--- config.mk ---
export PLATFORM = ihp-sg13g2
export DESIGN_NAME = filter
export DESIGN_NICKNAME = d
export VERILOG_FILES = /design/src/rtl/filter.sv
export SDC_FILE = /design/constraint.sdc
export NUM_CORES = 1
export LEC_CHECK = 0
export BUFFER_PORTS_ARGS = -buffer_cell sg13g2_buf_2
export CAP_MARGIN = 10
export CORE_MARGIN = 20
export CORE_UTILIZATION = 51
export DETAILED_ROUTE_END_ITERATION = 8
export PLACE_DENSITY = 0.63
export SLEW_MARGIN = 30
export SYNTH_ARGS = -nofsm -noshare
export SYNTH_HDL_FRONTEND = slang
export SYNTH_SLANG_ARGS = --single-unit
--- constraint.sdc ---
create_clock -name clk -period 5.4 [get_ports clk]
set_input_delay 0.54 -clock clk [delete_from_list [all_inputs] [get_ports clk]]
set_output_delay 0.54 -clock clk [all_outputs]
set_load 0.01 [all_outputs]
--- src/rtl/filter.sv ---
// Edge-preserving two-pixel blend filter.
// Blends current pixel a with neighbour b using a weight that rises from a
// plain average (flat regions) to a pass-through of a (strong edges).
// Two-stage pipeline: stage 1 captures pixels and weight, stage 2 blends.
// Optional feature macro: FILTER_ROUND_EN selects round-half-up on c_i;
// without it c_i is truncated. result is identical in both builds.
// Note: rst_n is an active-high asynchronous reset despite its name.
module filter #(
  parameter int N         = 8,
  parameter int T_LO      = 16,
  parameter int SPAN_LOG2 = 6
) (
  input  logic           clk,
  input  logic           rst_n,
  input  logic           act,
  input  logic [N-1:0]   a,
  input  logic [N-1:0]   b,
  output logic [2*N-1:0] result,
  output logic [N-1:0]   c_i
);

  // Upper end of the transition band; may equal 2^N, so compare in N+1 bits.
  localparam int T_HI  = T_LO + (1 << SPAN_LOG2);
  localparam int SHIFT = N - 1 - SPAN_LOG2;

  localparam logic [N:0] K_HALF = {2'b01, {(N-1){1'b0}}};
  localparam logic [N:0] K_FULL = {1'b1, {N{1'b0}}};
  localparam logic [N:0] T_LO_K = (N+1)'(T_LO);
  localparam logic [N:0] T_HI_K = (N+1)'(T_HI);

  logic [N-1:0]   d;
  logic [N:0]     d_ext;
  logic [N:0]     offset;
  logic [N:0]     k;

  logic [N-1:0]   a_q;
  logic [N-1:0]   b_q;
  logic [N:0]     k_q;
  logic           v1;

  logic [2*N-1:0] blend;
  logic           round_bit;
  logic [N:0]     ci_wide;
  logic [N-1:0]   ci_next;

  // Absolute difference and weight selection from the live inputs.
  always_comb begin
    d      = (a >= b) ? (a - b) : (b - a);
    d_ext  = {1'b0, d};
    offset = d_ext - T_LO_K;
    k      = K_HALF;
    if (d_ext < T_LO_K) begin
      k = K_HALF;
    end else if (d_ext >= T_HI_K) begin
      k = K_FULL;
    end else begin
      k = K_HALF + (offset << SHIFT);
    end
  end

  // Stage 1: capture pixels and weight on qualified samples; valid tracks act.
  always_ff @(posedge clk or posedge rst_n) begin
    if (rst_n) begin
      a_q <= '0;
      b_q <= '0;
      k_q <= '0;
      v1  <= 1'b0;
    end else begin
      v1 <= act;
      if (act) begin
        a_q <= a;
        b_q <= b;
        k_q <= k;
      end
    end
  end

  // Weighted sum and output pixel from stage-1 data; each product fits 2N bits
  // because a weight of 2^N on one side forces 0 on the other.
  always_comb begin
    blend = ((2*N)'(a_q) * (2*N)'(k_q)) + ((2*N)'(b_q) * (2*N)'(K_FULL - k_q));
`ifdef FILTER_ROUND_EN
    round_bit = blend[N-1];
`else
    round_bit = 1'b0;
`endif
    ci_wide = {1'b0, blend[2*N-1:N]} + (N+1)'(round_bit);
    ci_next = ci_wide[N] ? {N{1'b1}} : ci_wide[N-1:0];
  end

  // Stage 2: update outputs only when a valid sample sits in stage 1.
  always_ff @(posedge clk or posedge rst_n) begin
    if (rst_n) begin
      result <= '0;
      c_i    <= '0;
    end else if (v1) begin
      result <= blend;
      c_i    <= ci_next;
    end
  end

endmodule

==> results of run 1 <==
-- area by class of cell --
cell class / count / share of cell area (%)
Multi-Input combinational cell: 1387 / 79.4
Sequential cell: 40 / 10.9
Clock buffer: 9 / 1.18
Inverter: 47 / 1.42
Timing Repair Buffer: 164 / 7.04
Tie cell: 1 / 0.0404
-- flip-flops by register name, indices dropped and copies added, names as in the netlist --
signal  count
b_q         8
v1          1
a_q         8
result     15
k_q         8
-- metal layers --
layer | wire, µm | up-vias | GRT usage, % | share of wire (%)
Metal2 | 19900 | 5039 | 25.2 | 48
Metal1 | - | 5585 | - | -
Metal4 | 2630 | 7 | 0.126 | 6.4
Metal5 | 14 | - | 0 | 0.034
Metal3 | 18900 | 428 | 17.2 | 46
-- worst max-delay path, stage by stage, from the launching register on --
cell and delay [ns]:
dfrbpq_1 0.24, buf_1 0.18, buf_1 0.16, xor2_1 0.30
nand3_1 0.24, and4_1 0.16, a221oi_1 0.18, a22oi_1 0.19
buf_1 0.17, nand2_1 0.11, xor2_1 0.14, xnor2_1 0.21
nor2_1 0.09, a221oi_1 0.18, xnor2_1 0.14, nor4_2 0.26
a21oi_2 0.15, a221oi_1 0.22, a21oi_2 0.11, o21ai_1 0.14
a21oi_1 0.09, o21ai_1 0.12, xnor2_1 0.11, mux2_1 0.10
-- cells in the final DEF, fill, tap and decap left out, types with 2 or more instances in the layout --
cell type  netlist  routed
a21o_1          38      38
a21oi_1        118     118
a21oi_2          3       3
a221oi_1        34      34
a22oi_1         44      44
and2_1          44      44
and3_1          11      11
and4_1          10      10
buf_1          123     123
buf_2           44      41
buf_8            6       9
dfrbpq_1        40      40
inv_1           47      47
mux2_1          46      46
nand2_1        215     215
nand2b_1        67      67
nand3_1         59      59
nand3b_1        11      11
nand4_1         28      28
nor2_1         138     138
nor2b_1         45      45
nor3_1          37      37
nor3_2           2       2
nor4_1          11      11
nor4_2           3       3
o21ai_1        167     167
or2_1           29      29
or3_1            7       7
or4_1            3       3
xnor2_1        163     163
xor2_1          53      53
-- worst max path at each step --
stage | startpoint | end | slack, ns | depth (start not counted)
after detailed placement | k_q[1] | result[15] | 1.31 | 23
after global routing | k_q[1] | result[15] | 0.86 | 23
after floorplan | k_q[2] | result[15] | 2.04 | 25
after CTS | k_q[1] | result[15] | 1.29 | 23
final | k_q[1] | result[15] | 1.27 | 23
after global placement | k_q[1] | result[15] | 1.41 | 23
-- synthesized netlist by cell type --
library cell and number:
xor2_1 53, xnor2_1 163, or4_1 3, or3_1 7
nand2b_1 67, and3_1 11, nand4_1 28, a21oi_2 3
a21oi_1 118, buf_4 19, buf_2 44, nand3b_1 11
mux2_1 46, nand3_1 59, o21ai_1 167, buf_1 123
buf_8 6, inv_1 47, tielo 1, and2_1 44
nor4_1 11, nor3_2 2, nor2b_1 45, nor4_2 3
a21o_1 38, nand2_1 215, nor2_1 138, dfrbpq_1 40
nand2_2 1, nor3_1 37, or2_1 29, and4_1 10
a221oi_1 34, a22oi_1 44
-- kinds of logic after synthesis --
logic type | share of synthesized area (%)
flops | 10.8
other cells | 0.0399
buf+inv | 10.8
xor+xnor | 17.2
simple gates | 34.1
compound gates | 22.4
mux | 4.59
-- through the flow --
step                setup WS, ns  hold WS (ns)  instances
floorplan                   2.04         0.294       1667
global placement            1.41         0.283       1639
detailed placement          1.31         0.284       1639
CTS                         1.29         0.295       1648
global route               0.864         0.312       1648
finish                      1.27         0.290       1648
==> summary.txt, run 1 <==
STA
  – # setup viols final: 0
  – Slew Viols, Final: 0
  – Hold Vio Cnt, Final: 0
  – Max-fanout violation count: 0
  – Setup TNS: 0 ns
  – Max_slew headroom: 78.8%
  – RSZ-0062 raised after global routing: false
  – Final Critical Period: 4.13 ns
  – Final period util: 76.4%
  – Worst-case clock skew: 0.0114 ns
  – Fmax: 242 MHz
  – Worst-margin pin slew: 0.530 ns

Layout
  – Layout area overhead: -1.28%
  – Fillers: 2241
  – Layout Utilization: 51.4%
  – Ant diodes: 0
  – Final #Nets: 1669
  – Share of layout cells above drive strength 1: 3.58%
  – Multi-input gate area: 14300 µm²
  – Final Instance Area: 18000 µm²
  – Register area: 1960 µm²

Synth
  – Yosys warning total: 1
  – Gate Count Post-Synth: 1667
  – Post-synth top area share: 13.0%
  – Top cell type by total area after synthesis: xnor2_1
  – Synth Register Bits: 40
  – Seq/Total Area, Yosys: 10.8%
  – Syn Area/Cell: 10.9 µm²
  – Synth unique cells: 34
  – Mapped Area: 18200 µm²
  – Syn_nets: 1686
  – Synth area leaders: xnor2_1, dfrbpq_1, nand2_1, o21ai_1, a21oi_1

Worst setup path
  – Reg2reg end: result[15]
  – Reg2reg setup slack: 1.27 ns
  – CP startpoint kind: flip-flop
  – R2R depth: 23
  – CP endpoint kind: flip-flop
  – Arrival time worst endpoint: 4.19 ns
  – Worst setup path class: reg2reg
  – CP required: 5.47 ns
  – R2r startpoint: k_q[1]
  – CP max FO: 8

Clock tree
  – Post-CTS sizing: 0
  – Clock Pin Slew Worst Setup and Hold Paths: 0.03 ns
  – Worst skew pair latency: 0.19 ns
  – Clock sinks: 40
  – # Post-CTS Setup Buffers: 0
  – CTS root buf: buf_8
  – Clk buf depth: 2
  – TritonCTS Buffers: 9
  – CTS tree: built
  – Depth of the CTS H-tree: 3
  – Hold_buf cts: 0

Die
  – Die area: 52400 µm²
  – Num ports: 43
  – Die height: 229 µm
  – Num rows: 49
  – Initial Util: 52.1%
  – # Taps: 0
  – Die width: 229 µm
  – Core ar.: 34900 µm²

Route
  – Initial DRC count: 793
  – Drt drc: 0
  – Vias: 11100
  – Vias per inst: 6.71
  – First-pass DRT Iterations: 4
  – WL per Instance: 25.1 µm
  – Final Routed Wirelength: 41400 µm
  – ANT nets after route: 0

Global routing
  – Total GRT Usage: 10.4%
  – Vias in the first global route: 10400
  – Initial antenna violation count: 0
  – Global-route wire length before repair: 64800 µm
  – Total gr overflow: 0
  – Largest net degree at the start of global routing: 9

Place
  – Gpl congestion: 0.524
  – Post-DP HPWL: 34200 µm
  – # port buffers: 41
  – Cell area after placement: 17700 µm²

Min path
  – Hold Crit Start: result[6]
  – Hold EP: result[6]
  – Hold path depth: 2
  – Hold crit path type: reg2reg

Run
  – Max cap viols: 0

Outcome
  – Run status: completed
Power of run 1 is not shown: default switching activity piles up to over one toggle a cycle in this logic, so the estimate is an artifact.
==> inputs of run 2 (changes only) <==
- clock period: 5.4 -> 4.27 ns (I/O delays scaled with it)
==> summary.txt, run 2 (synthesis gave the netlist of run 1 again) <==
Outcome
  – Run status: completed

Die
  – Num rows: 49 (unchanged)
  – Die width: 229 µm (unchanged)
  – Die height: 229 µm (unchanged)
  – Die area: 52400 µm² (unchanged)
  – Num ports: 43 (unchanged)
  – Initial Util: 52.1% (unchanged)
  – Core ar.: 34900 µm² (unchanged)
  – # Taps: 0 (unchanged)

Min path
  – Hold crit path type: reg2reg
  – Hold path depth: 2 (unchanged)

Worst setup path
  – R2R depth: 22 (-4.3%)
  – CP startpoint kind: flip-flop
  – Reg2reg setup slack: 0.39 ns (-0.88 ns)
  – Reg2reg end: result[15]
  – CP required: 4.34 ns (-1.13 ns)
  – Worst path cell trace: buf_2, nor3_1, xnor2_1, buf_1, nand2_1, a21oi_1, nor3_1, nor3_1, o21ai_1, mux2_1, nand4_1, xnor2_1, a21o_1, a22oi_1, a21oi_1, a221oi_1, a21oi_2, o21ai_1, a21oi_1, o21ai_1, xnor2_1, mux2_1
  – CP endpoint: result[15]
  – CP endpoint kind: flip-flop
  – Arrival time worst endpoint: 3.95 ns (-0.24 ns)
  – Worst setup path class: reg2reg
  – Crit. Startpoint: k_q[1]
  – Critical Path Max Stage Delay: 0.33 ns (+0.03 ns)
  – R2r startpoint: k_q[1]
  – CP max FO: 8 (unchanged)
  – CP max stage cell: nor3_1

Layout
  – Max reg flops: 15 (unchanged)
  – Layout Utilization: 51.9% (+0.50 points)
  – Share of layout cells above drive strength 1: 4.38% (+0.80 points)
  – Layout area overhead: -0.309%
  – Final #Nets: 1688 (+1.1%)
  – Register area: 1960 µm² (unchanged)
  – Multi-input gate area: 14300 µm² (about the same)
  – Commonest non-fill, non-tap cells in the layout: nand2_1, o21ai_1, xnor2_1
  – Layout Cells excl Fill: 1667 (+1.2%)
  – Fillers: 2213 (-1.2%)
  – Biggest register: result
  – Ant diodes: 0 (unchanged)
  – Commonest non-fill, non-tap cell in the layout: nand2_1

Place
  – Dpl cells: 1645 (+0.37%)
  – Place WS: 0.284 ns (-1.03 ns)
  – # port buffers: 41 (unchanged)
  – Gpl congestion: 0.523 (-0.15%)
  – Post-DP HPWL: 33700 µm (-1.5%)

Route
  – Vias per inst: 6.57 (-2.0%)
  – WL per Instance: 24.6 µm (-2.2%)
  – Wire length on Metal4: 2670 µm (+1.3%)
  – WL Metal3: 18700 µm (-1.3%)
  – ANT nets after route: 0 (unchanged)
  – Metal2 Wirelength: 19400 µm (-2.5%)
  – Final Routed Wirelength: 41000 µm (-1.1%)
  – Drt drc: 0 (unchanged)
  – Vias: 11000 (-0.90%)
  – First-pass DRT Iterations: 5 (+1)
  – Initial DRC count: 670 (-16%)

STA
  – Slew Viols, Final: 0 (unchanged)
  – Setup TNS: 0 ns (unchanged)
  – PnR worst setup slack: 0.390 ns (-0.884 ns)
  – RSZ-0062 raised after global routing: false
  – Hold Vio Cnt, Final: 0 (unchanged)
  – Worst-margin pin slew: 0.476 ns (-0.0545 ns)
  – Final Critical Period: 3.88 ns (-0.246 ns)
  – Final period util: 90.9% (+14 points)
  – # setup viols final: 0 (unchanged)
  – Worst-case clock skew: 0.00781 ns (-0.00358 ns)
  – Max-fanout violation count: 0 (unchanged)
  – Max_slew headroom: 81.0% (+2.2 points)
  – Fmax: 258 MHz (+6.3%)

Run
  – Max cap viols: 0 (unchanged)

Global routing
  – Total GRT Usage: 10.3% (-0.16 points)
  – Global-route wire length before repair: 64200 µm (-1.0%)
  – Total gr overflow: 0 (unchanged)
  – Largest net degree at the start of global routing: 9 (unchanged)
  – Vias in the first global route: 10300 (-0.93%)
  – Initial antenna violation count: 0 (unchanged)

Clock tree
  – Clock sinks: 40 (unchanged)
  – CTS root buf: buf_8
  – TritonCTS Buffers: 9 (unchanged)
  – Clock Pin Slew Worst Setup and Hold Paths: 0.03 ns (about the same)
  – Clk buf depth: 2 (unchanged)
  – CTS tree: built
  – Worst skew pair latency: 0.19 ns (about the same)
  – Depth of the CTS H-tree: 3 (unchanged)
[run 2: worst min-delay path by stage]
stage | endpoint | start | slack (ns)
after floorplan | result[6] | result[6] | 0.29
after global placement | result[6] | result[6] | 0.28
after detailed placement | result[6] | result[6] | 0.29
after CTS | result[6] | result[6] | 0.30
after global routing | result[7] | result[7] | 0.32
final | result[6] | result[6] | 0.29
[run 2: timing repair]
action / in CTS / in global routing
endpoints found under the setup margin: 0 / 3
hold buffers: 0 / 0
setup buffers: 0 / 13
gates resized for setup: 0 / 4
[run 2: cell type report]
type	instances	area share [%]
tie	1	0.0400
clock buffer	9	1.17
timing repair buffer	183	7.89
sequential	40	10.8
multi-input combinational	1387	78.7
inverter	47	1.41
[run 2: routing by layer]
layer	global-route usage, %	part of all wire (%)
Metal2	24.2	47
Metal3	17.0	46
Metal4	0.463	6.5
Metal5	0.147	0.62
[run 2: per-stage QoR]
step	area, µm²	hold WS, ns
after floorplan	18200	0.294
after global placement	17800	0.278
after detailed placement	17800	0.287
after CTS	18000	0.297
after global routing	18100	0.317
final	18100	0.294
[run 2: worst max-delay path: cells and delay by family (launching register included)]
| kind | cells | cell delay, ns |
|---|---|---|
| compound gates | 10 | 1.39 |
| simple gates | 5 | 0.99 |
| xor+xnor | 3 | 0.51 |
| buf+inv | 2 | 0.39 |
| mux | 2 | 0.27 |
| flops | 1 | 0.21 |
Power of run 2 is left out for the same reason.
==> inputs of run 3 (changes only) <==
- CORE_MARGIN: 20 -> not set
- clock period: 4.27 -> 4.4 ns (I/O delays scaled with it)
==> summary.txt, run 3 (synthesis gave the netlist of run 1 again) <==
Global routing
  – Metal3 Usage GRT: 18.0% (+1.0 points)
  – Total gr overflow: 0 (unchanged)
  – Total GRT Usage: 10.7% (+0.46 points)
  – Initial antenna violation count: 0 (unchanged)
  – Global-route wire length before repair: 64800 µm (+1.1%)
  – Largest net degree at the start of global routing: 9 (unchanged)
  – Vias in the first global route: 10400 (+1.3%)
  – Metal2 usage: 25.4% (+1.2 points)
  – Metal4 Usage GRT: 0.234% (-0.23 points)
  – GRT busiest layer: Metal2

Layout
  – Register area: 1960 µm² (unchanged)
  – Biggest register: result
  – Fillers: 2159 (-2.4%)
  – Layout area overhead: -0.898%
  – Share of layout cells above drive strength 1: 3.93% (-0.45 points)
  – Ant diodes: 0 (unchanged)
  – Multi-input gate area: 14300 µm² (about the same)
  – Max reg flops: 15 (unchanged)
  – Final #Nets: 1677 (-0.65%)
  – Commonest non-fill, non-tap cell in the layout: nand2_1
  – Commonest non-fill, non-tap cells in the layout: nand2_1, o21ai_1, xnor2_1

STA
  – Max-fanout violation count: 0 (unchanged)
  – Final period util: 90.9% (about the same)
  – Max_slew headroom: 82.2% (+1.1 points)
  – Hold Vio Cnt, Final: 0 (unchanged)
  – Fmax: 250 MHz (-3.0%)
  – Setup TNS: 0 ns (unchanged)
  – Final Critical Period: 4.00 ns (+0.122 ns)
  – Worst-margin pin slew: 0.447 ns (-0.0285 ns)
  – Worst-case clock skew: 0.00934 ns (+0.00153 ns)
  – RSZ-0062 raised after global routing: false
  – Slew Viols, Final: 0 (unchanged)
  – # setup viols final: 0 (unchanged)

Worst setup path
  – CP endpoint kind: flip-flop
  – R2r startpoint: k_q[1]
  – Worst setup path class: reg2reg
  – R2R depth: 23 (+4.5%)
  – Crit. Startpoint: k_q[1]
  – CP startpoint kind: flip-flop
  – CP max FO: 8 (unchanged)
  – Arrival time worst endpoint: 4.07 ns (+0.12 ns)
  – CP required: 4.47 ns (+0.13 ns)

Run
  – Max cap viols: 0 (unchanged)

Clock tree
  – Worst skew pair latency: 0.19 ns (about the same)
  – Clock sinks: 40 (unchanged)
  – Clock Pin Slew Worst Setup and Hold Paths: 0.03 ns (about the same)
  – TritonCTS Buffers: 9 (unchanged)
  – Depth of the CTS H-tree: 3 (unchanged)
  – Clk buf depth: 2 (unchanged)
  – CTS root buf: buf_8
  – CTS tree: built
  – Hold_buf cts: 0 (unchanged)

Route
  – Drt drc: 0 (unchanged)
  – Vias: 11000 (+0.70%)
  – ANT nets after route: 0 (unchanged)
  – First-pass DRT Iterations: 5 (unchanged)
  – Final Routed Wirelength: 41100 µm (+0.31%)
  – Initial DRC count: 740 (+10%)
  – Vias per inst: 6.66 (+1.4%)
  – WL per Instance: 24.8 µm (+0.97%)

Die
  – # Taps: 0 (unchanged)
  – Initial Util: 52.2% (+0.13 points)
  – Num rows: 49 (unchanged)
  – Die area: 50100 µm² (-4.3%)
  – Die height: 224 µm (-2.2%)
  – Core ar.: 34900 µm² (-0.25%)
  – Num ports: 43 (unchanged)
  – Die width: 224 µm (-2.2%)

Min path
  – Hold crit path type: reg2reg
  – Hold path depth: 2 (unchanged)
  – Hold Crit Start: result[6]

Outcome
  – Run status: completed

Place
  – Post-DP HPWL: 34100 µm (+1.3%)
  – Gpl congestion: 0.555 (+6.2%)
  – # port buffers: 41 (unchanged)
-- run 3: cell count changes in the layout (fill, tap and decap cells not counted), sizes merged --
cell and change:
buf -11
-- run 3: critical path: stages (launching register included) --
cell and delay (ns):
dfrbpq_1 0.23, buf_1 0.18, buf_1 0.19, or3_1 0.19, buf_1 0.16, a22oi_1 0.10
o21ai_1 0.10, a21oi_1 0.14, xnor2_1 0.20, mux2_1 0.25, a21o_1 0.17, and2_1 0.17
xor2_1 0.16, xnor2_1 0.15, xnor2_1 0.14, nor4_2 0.27, a21oi_2 0.16, a221oi_1 0.23
a21oi_2 0.11, o21ai_1 0.14, a21oi_1 0.10, o21ai_1 0.12, xnor2_1 0.11, mux2_1 0.11
-- run 3: per-stage QoR --
stage | area, µm² | std cells | setup slack (ns) | hold WS (ns) | util, %
floorplan | 18200 | 1667 | 1.04 | 0.294 | -
global placement | 17800 | 1643 | 0.469 | 0.277 | 51.0
detailed placement | 17800 | 1643 | 0.377 | 0.280 | 51.0
CTS | 18000 | 1652 | 0.360 | 0.290 | 51.6
global route | 18000 | 1656 | 0.0530 | 0.319 | 51.7
finish | 18000 | 1656 | 0.398 | 0.289 | 51.7
-- run 3: layout make-up --
type,count,share of cell area (%)
Multi-Input combinational cell,1387,79.1
Clock buffer,9,1.18
Sequential cell,40,10.9
Timing Repair Buffer,172,7.40
Inverter,47,1.42
Tie cell,1,0.0403
-- run 3: metal layers --
metal | wire length [µm] | up-vias
Metal1 | - | 5601
Metal2 | 19100 | 4978
Metal3 | 19000 | 439
Metal4 | 2880 | 19
Metal5 | 101 | -
-- run 3: repair_timing --
item,in CTS,in global routing
endpoints found under the hold margin,0,0
endpoints found under the setup margin,0,2
gates resized for setup,0,2
setup buffers,0,4
-- run 3: worst paths after layout --
path	endpoint	slack [ns]
min in group asynchronous	result[10]	0.67
worst min-delay path	result[6]	0.29
worst max-delay path	result[15]	0.40
worst min register to register	result[6]	0.29
worst max register to register	result[15]	0.40
max in group asynchronous	a_q[6]	2.82
Power of run 3 is left out for the same reason.
